$ cat src/rtl/stream_mux_rr.sv
// rtl/stream_mux_rr.sv - N:1 valid/ready stream mux with rr/fixed-priority arbiter and registered output; optional packet lock via STREAM_MUX_PKT_LOCK_EN
module stream_mux_rr #(
    parameter int NUM_CH   = 4,
    parameter int DATA_W   = 8,
    parameter int ARB_MODE = 0,
    localparam int SEL_W   = (NUM_CH > 1) ? $clog2(NUM_CH) : 1
) (
    input  logic                     Clk,
    input  logic                     Rst,
    input  logic [NUM_CH*DATA_W-1:0] In_data,
    input  logic [NUM_CH-1:0]        In_valid,
    input  logic [NUM_CH-1:0]        In_last,
    output logic [NUM_CH-1:0]        In_ready,
    output logic [DATA_W-1:0]        Out_data,
    output logic                     Out_valid,
    output logic                     Out_last,
    output logic [SEL_W-1:0]         Out_sel,
    input  logic                     Out_ready
);

    logic              load_en;
    logic              grant_vld;
    logic [SEL_W-1:0]  grant_idx;
    logic [DATA_W-1:0] grant_data;
    logic              grant_last;
    logic              grant_in_valid;
    logic              xfer;
    logic              ptr_adv;
    logic [SEL_W-1:0]  rr_ptr;

`ifdef STREAM_MUX_PKT_LOCK_EN
    logic              lock;
    logic [SEL_W-1:0]  lock_ch;
`endif

    function automatic logic [SEL_W-1:0] wrap_idx(input logic [SEL_W-1:0] base, input int off);
        int sum;
        sum = int'(base) + off;
        if (sum >= NUM_CH) begin
            sum = sum - NUM_CH;
        end
        return sum[SEL_W-1:0];
    endfunction

    // Descending scan so the last write is the lowest offset that has a valid beat.
    always_comb begin
        grant_vld = 1'b0;
        grant_idx = '0;
        if (ARB_MODE == 1) begin
            for (int i = NUM_CH - 1; i >= 0; i--) begin
                if (In_valid[i]) begin
                    grant_vld = 1'b1;
                    grant_idx = SEL_W'(i);
                end
            end
        end else begin
            for (int j = NUM_CH - 1; j >= 0; j--) begin
                if (In_valid[wrap_idx(rr_ptr, j)]) begin
                    grant_vld = 1'b1;
                    grant_idx = wrap_idx(rr_ptr, j);
                end
            end
        end
`ifdef STREAM_MUX_PKT_LOCK_EN
        // A packet in flight owns the output even while its producer idles.
        if (lock) begin
            grant_vld = 1'b1;
            grant_idx = lock_ch;
        end
`endif
    end

    always_comb begin
        grant_data     = '0;
        grant_last     = 1'b0;
        grant_in_valid = 1'b0;
        for (int i = 0; i < NUM_CH; i++) begin
            if (grant_idx == SEL_W'(i)) begin
                grant_data     = In_data[i*DATA_W +: DATA_W];
                grant_last     = In_last[i];
                grant_in_valid = In_valid[i];
            end
        end
    end

    assign load_en = ~Out_valid | Out_ready;

    always_comb begin
        In_ready = '0;
        for (int i = 0; i < NUM_CH; i++) begin
            In_ready[i] = grant_vld & load_en & ~Rst & (grant_idx == SEL_W'(i));
        end
    end

    assign xfer = grant_vld & grant_in_valid & load_en & ~Rst;

`ifdef STREAM_MUX_PKT_LOCK_EN
    assign ptr_adv = grant_last;
`else
    assign ptr_adv = 1'b1;
`endif

    always_ff @(posedge Clk) begin
        if (Rst) begin
            Out_valid <= 1'b0;
            Out_data  <= '0;
            Out_last  <= 1'b0;
            Out_sel   <= '0;
        end else if (xfer) begin
            Out_valid <= 1'b1;
            Out_data  <= grant_data;
            Out_last  <= grant_last;
            Out_sel   <= grant_idx;
        end else if (Out_ready) begin
            Out_valid <= 1'b0;
        end
    end

    always_ff @(posedge Clk) begin
        if (Rst) begin
            rr_ptr <= '0;
        end else if ((ARB_MODE == 0) && xfer && ptr_adv) begin
            rr_ptr <= wrap_idx(grant_idx, 1);
        end
    end

`ifdef STREAM_MUX_PKT_LOCK_EN
    always_ff @(posedge Clk) begin
        if (Rst) begin
            lock    <= 1'b0;
            lock_ch <= '0;
        end else if (xfer) begin
            lock    <= ~grant_last;
            lock_ch <= grant_idx;
        end
    end
`endif

endmodule

$ cat config.mk
export PLATFORM = ihp-sg13g2
export DESIGN_NAME = stream_mux_rr
export DESIGN_NICKNAME = d
export VERILOG_FILES = /design/src/rtl/stream_mux_rr.sv
export SDC_FILE = /design/constraint.sdc
export NUM_CORES = 1
export LEC_CHECK = 0
export BUFFER_PORTS_ARGS = -buffer_cell sg13g2_buf_2
export CAP_MARGIN = 20
export CORE_MARGIN = 17
export CORE_UTILIZATION = 40
export DETAILED_ROUTE_END_ITERATION = 6
export PLACE_DENSITY = 0.7
export SLEW_MARGIN = 30
export SYNTH_ARGS = -nofsm -noshare
export SYNTH_HDL_FRONTEND = slang
export SYNTH_SLANG_ARGS = --single-unit
$ cat constraint.sdc
create_clock -name Clk -period 1.5 [get_ports Clk]
set_clock_uncertainty 0.2 [all_clocks]
set_input_delay 0.15 -clock Clk [delete_from_list [all_inputs] [get_ports Clk]]
set_output_delay 0.15 -clock Clk [all_outputs]
set_load 0.01 [all_outputs]
==> results of run 1 <==
metal layers:
layer | global-route usage (%) | vias to the layer above | share of wire, % | wire [microns]
Metal2 | 16.2 | 429 | 57 | 2600
Metal5 | 0 | - | 0 | 0
Metal4 | 0 | 0 | 1.6 | 75
Metal3 | 9.35 | 20 | 41 | 1870
Metal1 | - | 549 | - | -
critical path: stages, from the launching register on:
cell and delay, ps:
dfrbpq_2 220, mux2_1 160, a221oi_1 140, buf_2 160, buf_1 160, mux2_2 200, a22oi_1 80, nand2_1 60
where the power goes:
part           switching [mW]  internal (mW)  total (mW)
Clock                  0.0761         0.0405       0.117
Sequential             0.0181          0.565       0.583
Combinational           0.137          0.205       0.342
Total                   0.232          0.810        1.04
kinds of logic after synthesis:
family / after synthesis
AND/OR/NAND/NOR: 38
AO/OA/AOI/OAI: 20
multiplexers: 19
flip-flops: 14
buffers and inverters: 9
XOR/XNOR: 1
other: 1
cell usage in the layout, fill, tap and decap left out, types with 6 or more instances in the layout:
cell type,n
buf_2,64
nand2_1,21
buf_1,17
tiehi,14
dfrbpq_1,13
mux2_2,11
a22oi_1,9
mux2_1,8
a21oi_1,6
metrics by stage:
stage / utilization (%) / worst slack, ps / TNS (ps) / hold slack [ps]
final: 66.3 / 30.0 / 0 / 22.9
after detailed placement: 59.6 / 8.52 / 0 / 95.1
after global routing: 66.3 / -37.8 / -206 / 26.9
after floorplan: - / 131 / 0 / 2.72
after global placement: 59.6 / 35.4 / 0 / 90.8
after CTS: 62.6 / -12.7 / -24.1 / 18.4
final cells by class:
class,count,area [sq um]
Fill cell,213,1320
Multi-Input combinational cell,78,909
Timing Repair Buffer,87,851
Sequential cell,14,688
Tie cell,14,102
Clock buffer,3,27.2
Inverter,4,21.8
registers in the layout, indices dropped and copies added (netlist names):
signal / count
Out_sel: 2
Out_valid: 1
Out_last: 1
rr_ptr: 2
Out_data: 8
what timing repair did:
action	CTS	global route
endpoints found under the hold margin	3	0
setup endpoints to repair	8	7
gates cloned	0	0
hold buffers	4	0
gates resized for setup	4	7
setup buffers	2	12
pin swaps	0	12
worst paths after layout:
kind | from | endpoint | slack [ps] | depth (start not counted)
min | In_valid[1] | Out_valid | 20 | 3
min reg2reg | Out_sel[0] | Out_sel[0] | 120 | 2
max reg2reg | rr_ptr[1] | Out_data[2] | 30 | 7
max | rr_ptr[1] | Out_data[2] | 30 | 7
==> results.md, run 1 <==
* VDD IR max at 2990 uV
* Outcome: finished, final reports clean
* Main combinational cell family by area after synthesis: multiplexers
* Crit Path Class: flop to flop
* Inst Count DP at 181
* Vias at 998
* CTS tree: done
* Total power at 1.04 mW
* Final setup fails at 0
* Share of layout cells above drive strength 1 at 43.0%
* Top FF cell, synth: dfrbpq_1
* WP data required at between 1000 and 1500 ps
* Final period util at 98.0%
* Drt total wl at 4.55 mm
* Final ANT Viol Nets at 0
* CTS buffer count at 3
* Core Box Area at 0.00392 sq mm
* Tightest Pin Transition at 243 ps
* Die height at 99.5 microns
* Slew HR at 90.3%
* Number of distinct library cells after synthesis at 23
* Pwr Density at around 400 mW/mm^2
* Pre-antenna DRT Iters at 4
* # Taps at 0
* Max Slew Vio Count at 0
* Avg Cell Area, Syn at 16.8 sq um
* Max Cap Viol at 0
* Post-Syn Instances at 102
* # port buffers at 58
* Endpoint type of the worst setup path: flop
* Initial antenna violation count at 0
* Critical Path AT at around 1400 ps
* Worst skew pair latency at 180 ps
* Biggest area consumer among synthesized cells: dfrbpq_1
* Initial Util at 43.8%
* Fin area at 0.00260 sq mm
* Vias per std cell at between 4 and 5
* Placed cell areas at 0.00234 sq mm
* Yosys top cell area share at 40.0%
* CTS clk-pin slew, worst paths at 80 ps
* HP Class: input port to flop
* Sequential area share after synthesis at 40.0%
* Routed len/inst at 22.7 microns
* Largest net degree at the start of global routing at 9
* First-pass GRT wire length at 6.60 mm
* Final Hold Violating Endpoints at 0
* HPWL Detailed at 3.63 mm
* Synthesized area at 0.00171 sq mm
* Compound-Gate Fraction of Synth Area at around 12%
* Iter 0 DRT Violations at 44
* Simple-gate share of the synthesized area at ~18%
* Fmax at 680 MHz
* Max-fanout violation count at 0
* DRC Markers at 0
* Area growth from synthesis to layout at 51.5%
* # rows at 16
* Die ar. at 0.00989 sq mm
* Htree depth at 1
* Die width at 99.5 microns
* Top-count cell post-synth: nand2_1
* Max FO, Critical Path at 6
* Antenna Cells at 0
* Tmin final at 1470 ps
* TritonCTS Sinks at 14
* GRT overflow at 0
* Startpoint Class: flop
* Unrepaired setup endpoints after global routing: true
* Post-synthesis share of cell area spent on xor and xnor gates at 0.847%
* Net count, final at approximately 250
* Maximum clock path buffer count at 2
* IO Pins at 59
* Non-filler cells, final at 200
* Yosys reg bits at 14
* Yosys warnings at 1
* Vias in the first global route at 1074
* Post-synthesis mux area share at 21.3%
* Clock Tree Root: buf_2
* Leak pwr at 100 nW
* GRT Total Usage at under 10%
* Commonest cells post-synth: nand2_1 (21), dfrbpq_1 (14), mux2_2 (11)
* Synth area leaders: dfrbpq_1 (40%), mux2_2 (13%), nand2_1 (8.9%), mux2_1 (8.5%), a22oi_1 (5.7%)
* Gp weighted congestion at roughly 0.57
Note: power is estimated with default switching activity, not from simulation.
==> run 2: changes to the inputs <==
CORE_AREA = 17 17 80 83   (was unset)
CORE_MARGIN = unset   (was 17)
CORE_UTILIZATION = unset   (was 40)
DIE_AREA = 0 0 97 100   (was unset)
PLACE_DENSITY = 0.76   (was 0.7)
==> run 2 against run 1 <==
The run now ends with setup timing unresolved. Critical path type is now flop to primary output. Register-to-register slack is essentially flat. Sequential power about the same. Non-clock buffer count fell by 4. Critical endpoint is now In_ready[3]. Critical path depth unchanged. Sequential cell count unchanged.
==> results.md, run 2 (synthesis results as in run 1) <==
* DRC Markers at 0
* Most flops, register: Out_data
* CTS tree: done
* Endpoint type of the worst setup path: primary output
* Vias in the first global route at approximately 1100
* Unrepaired setup endpoints after global routing: true
* Max Slew Vio Count at 0
* Footprint of the multi-input gates at roughly 900 sq um
* Fmax at 658 MHz
* GRT overflow at 0
* Tightest Pin Transition at roughly 250 ps
* WP data required at ~1200 ps
* Failing checks: setup timing
* Metal2 GRT Util at 18.3%
* CTS buffer count at 3
* Largest register FFs at 8
* Pwr Density at roughly 410 mW/mm^2
* Worst path max stage delay at 220 ps
* Die ar. at slightly below 0.01 sq mm
* CTS clk-pin slew, worst paths at around 80 ps
* Registers with the most flip-flops: Out_data (8), Out_sel (2), rr_ptr (2)
* Final ANT Viol Nets at 0
* Maximum clock path buffer count at 2
* Initial Util at ~45%
* Vias at slightly above 1000
* HP Class: input port to flop
* Antenna Cells at 0
* IO Pins at 59
* Pre-antenna DRT Iters at 4
* First-pass GRT wire length at 7.12 mm
* Inst Count DP at 182
* Startpoint Class: flop
* TritonCTS Sinks at 14
* Outcome: finished with violations
* Final setup fails at 2
* Final Hold Violating Endpoints at 0
* Non-filler cells, final at 196
* Clock Tree Root: buf_2
* Tmin final at around 1500 ps
* Area growth from synthesis to layout at 57.7%
* Metal3 Use GR at 9.99%
* Share of layout cells above drive strength 1 at 47.4%
* Routed len/inst at roughly 24 microns
* Global routing's busiest layer: Metal2
* Crit-path cells: mux2_1 -> a221oi_1 -> buf_4 -> buf_16 -> buf_16 -> and2_1 -> buf_2
* Worst path slowest cell: dfrbpq_2
* Metal4 usage at 0.586%
* Slew HR at 90.1%
* Htree depth at 1
* Crit Path Class: flop to primary output
* GRT Total Usage at 6.89%
* Max Cap Viol at 0
* # rows at 16
* Max FO, Critical Path at 3
* Worst skew pair latency at 180 ps
* Gp weighted congestion at ~0.58
* Most common library cell in the layout ignoring fill and taps: buf_2
* Largest net degree at the start of global routing at 9
* Die height at 100 microns
* VDD IR max at 8450 uV
* TNS Setup at -24.8 ps
* Initial antenna violation count at 0
* Critical Path AT at between 1000 and 1500 ps
* Drt total wl at 4.72 mm
* Vias per std cell at 5.14
* Net count, final at around 240
* # port buffers at 58
* Die width at 97 microns
* Leak pwr at 90.0 nW
* Total power at 1.10 mW
* Final period util at 101%
* Core Box Area at 0.00377 sq mm
* Reg area at 689 sq um
* Setup WS pre-CTS at ~11 ps
* Final WS setup at -20.9 ps
* Most frequent cells in the layout: buf_2 (64), nand2_1 (20), tiehi (14)
* Most used cell, CP: buf_16
* Iter 0 DRT Violations at 56
* Max-fanout violation count at 0
* # Taps at 0
* HPWL Detailed at 3.66 mm
* Fillers at 181
[run 2: changes by cell type in the layout (fill, tap and decap cells not counted), sizes merged]
cell         previous run  this run
buf                    86        84
dlygate4sd3             4         2
[run 2: where the power goes]
part | internal, mW | switching, mW | total, mW
Clock | 0.0405 | 0.0761 | 0.117
Sequential | 0.565 | 0.0181 | 0.583
Combinational | 0.253 | 0.150 | 0.403
Total | 0.859 | 0.244 | 1.10
[run 2: cell type report]
cell class,count,area share [%]
clock buffers,3,1.01
inverters,4,0.805
repair buffers,83,35.0
tie cells,14,3.76
multi-input cells,78,33.9
flip-flops and latches,14,25.5
[run 2: metrics by stage]
step                hold WS, ps  area (sq um)  utilization, %
detailed placement         92.2          2360            62.6
global placement           90.3          2360            62.6
global route               26.6          2700            71.6
finish                     17.5          2700            71.6
floorplan                  2.72          1810               -
CTS                        8.34          2550            67.6
[run 2: worst max-delay path: cells and delay by family (launching register included)]
kind	cells	cell delay [ps]
and+or+nand+nor	1	90
muxes	1	160
buffers and inverters	4	380
AOI/OAI and AO/OA	1	150
DFF	1	220
[run 2: timing repair]
action                                 4_1_cts  5_1_grt
gates cloned                                 0        0
pin swaps                                    2        7
endpoints found under the hold margin        3        0
setup buffers                                5        4
hold buffers                                 2        0
resized for setup                           13       11
setup endpoints to repair                    4       12
[run 2: layer usage]
| metal | share of wire, % | vias to the layer above | wire (microns) |
|---|---|---|---|
| Metal1 | - | 542 | - |
| Metal2 | 55 | 440 | 2600 |
| Metal3 | 42 | 25 | 1970 |
| Metal4 | 3.1 | 0 | 148 |
| Metal5 | 0 | - | 0 |
[run 2: final timing paths]
kind                            startpoint           to  slack, ps  depth (start not counted)
worst max-delay path             rr_ptr[1]  In_ready[3]        -20                          7
worst max register to register   rr_ptr[1]  Out_data[3]         30                          8
worst min-delay path                   Rst    rr_ptr[1]         20                          4
worst min register to register  Out_sel[0]   Out_sel[0]        120                          2
==> run 3: changes to the inputs <==
CTS_CLUSTER_DIAMETER = 200   (was unset)
HOLD_SLACK_MARGIN = 0.08   (was unset)
PLACE_DENSITY = 0.8   (was 0.76)
==> run 3 against run 2 <==
Cell count rose by 20%. Clock power rose by 8%. Highest routed layer unchanged. Combinational power rose by 23%. Critical path depth rose by 1. Hold slack improved by 81 ps. Sequential cell count did not move. Routed wire length rose by 65%. Largest cell class unchanged. The flow still finishes with violations (setup timing). First-iteration DRC count rose to 3.5 times the previous value. Setup slack got worse by 210 ps.
==> results.md, run 3 (synthesis results as in run 1) <==
* Gp weighted congestion at 0.597
* Fillers at about 100
* Switching Share at 25.8%
* WHS at 98.5 ps
* Vias per std cell at ~6.2
* Failing checks: setup timing
* P_int at 0.895 mW
* Final setup fails at 13
* Endpoint type of the worst setup path: flop
* Maximum clock path buffer count at 2
* GRT overflow at 0
* Die ar. at roughly 0.0097 sq mm
* Leak pwr at 75.4 nW
* Area growth from synthesis to layout at 91.6%
* DRC Markers at 0
* Non-filler cells, final at 236
* IO Pins at approximately 60
* Final core utilization at 87.1%
* Psw at 0.311 mW
* First-pass GRT wire length at 10.7 mm
* # rows at 16
* Routed len/inst at 32.9 microns
* Die width at between 90 and 100 microns
* Initial Util at between 40% and 50%
* Inst Count DP at 179
* Max Slew Vio Count at 0
* Vias in the first global route at 1453
* Max FO, Critical Path at 7
* Antenna Cells at 0
* CTS buffer count at 3
* HP Class: input port to flop
* # port buffers at between 50 and 60
* GRT Total Usage at between 10% and 20%
* Unrepaired setup endpoints after global routing: true
* Die height at 100 microns
* Worst skew pair latency at 190 ps
* Fmax at 578 MHz
* Htree depth at 1
* Tightest Pin Transition at approximately 260 ps
* # Taps at 0
* Pre-antenna DRT Iters at 4
* Pwr Density at 367 mW/mm^2
* Final ANT Viol Nets at 0
* Crit Path Class: flop to flop
* Largest net degree at the start of global routing at 9
* Startpoint Class: flop
* Core Box Area at 0.00377 sq mm
* Clock share of power at a little over a tenth
* Clock Tree Root: buf_2
* Tmin final at around 1700 ps
* Vias at 1461
* Net count, final at 281
* WP data required at 1370 ps
* Max Cap Viol at 0
* Setup WS pre-CTS at -60.6 ps
* TritonCTS Sinks at 14
* TNS Setup at -1970 ps
* CTS clk-pin slew, worst paths at 90 ps
* Registers with the most flip-flops: Out_data (8), Out_sel (2), rr_ptr (2)
* Most common library cell in the layout ignoring fill and taps: buf_2
* Flop pwr share at a little under 50%
* Final period util at 115%
* Share of layout cells above drive strength 1 at approximately 40%
* Outcome: finished with violations
* Largest register FFs at 8
* Slew HR at 89.7%
* Critical Path AT at 1610 ps
* Placed cell areas at 0.00234 sq mm
* Iter 0 DRT Violations at 196
* VDD IR max at 2650 uV
* Drt total wl at 7.77 mm
* Most frequent cells in the layout: buf_2 (65), dlygate4sd3_1 (39), nand2_1 (17)
* Final WS setup at -232 ps
* Most flops, register: Out_data
* HPWL Detailed at ~3.7 mm
* Max-fanout violation count at 0
* Comb power frac at 41.0%
* Final Hold Violating Endpoints at 0
* Initial antenna violation count at 0
* CTS tree: done
* Fin area at about 0.0033 sq mm
* Total power at 1.21 mW
run 3: cell types whose count changed in the layout (fill, tap and decap cells not counted), sizes merged:
cell and delta:
dlygate4sd3 +37, buf +3
run 3: power by group through the flow:
stage / Sequential [mW] / Clock, mW / Combinational, mW
floorplan: 0.599 / 0 / 0.184
global placement: 0.591 / 0 / 0.277
detailed placement: 0.595 / 0 / 0.287
CTS: 0.584 / 0.119 / 0.388
global route: 0.588 / 0.138 / 0.520
finish: 0.586 / 0.126 / 0.495
run 3: final timing paths:
check | from | to | slack, ps | cells after the start
max | rr_ptr[1] | Out_data[4] | -230 | 8
min | Rst | Out_data[7] | 100 | 4
max reg2reg | rr_ptr[1] | Out_data[4] | -230 | 8
min reg2reg | Out_sel[1] | Out_sel[1] | 140 | 2
run 3: cell type report:
cell class	instances	area, sq um	share of cell area (%)
sequential	14	688	20.9
tie	14	102	3.09
clock buffer	3	27.2	0.828
timing repair buffer	123	1520	46.1
multi-input combinational	78	933	28.4
inverter	4	21.8	0.663
run 3: worst max-delay path, cell delays in order (launching register included):
cell	delay [ps]
dfrbpq_2	230
mux2_1	160
a221oi_1	250
buf_4	190
buf_16	80
buf_4	110
mux2_1	190
a22oi_1	110
nand2_1	90
run 3: per-layer routing:
layer	global-route usage [%]	routed length (microns)	vias to the layer above	part of all wire, %
Metal1	-	-	623	-
Metal2	30.0	3650	714	47
Metal3	14.0	3010	124	39
Metal4	1.33	1110	0	14
Metal5	0	0	-	0
run 3: timing repair:
action | in CTS | in global routing
endpoints found under the setup margin | 10 | 15
hold buffers | 39 | 0
pin swaps | 5 | 20
setup buffers | 8 | 11
hold endpoints to repair | 14 | 0
gates resized for setup | 8 | 15
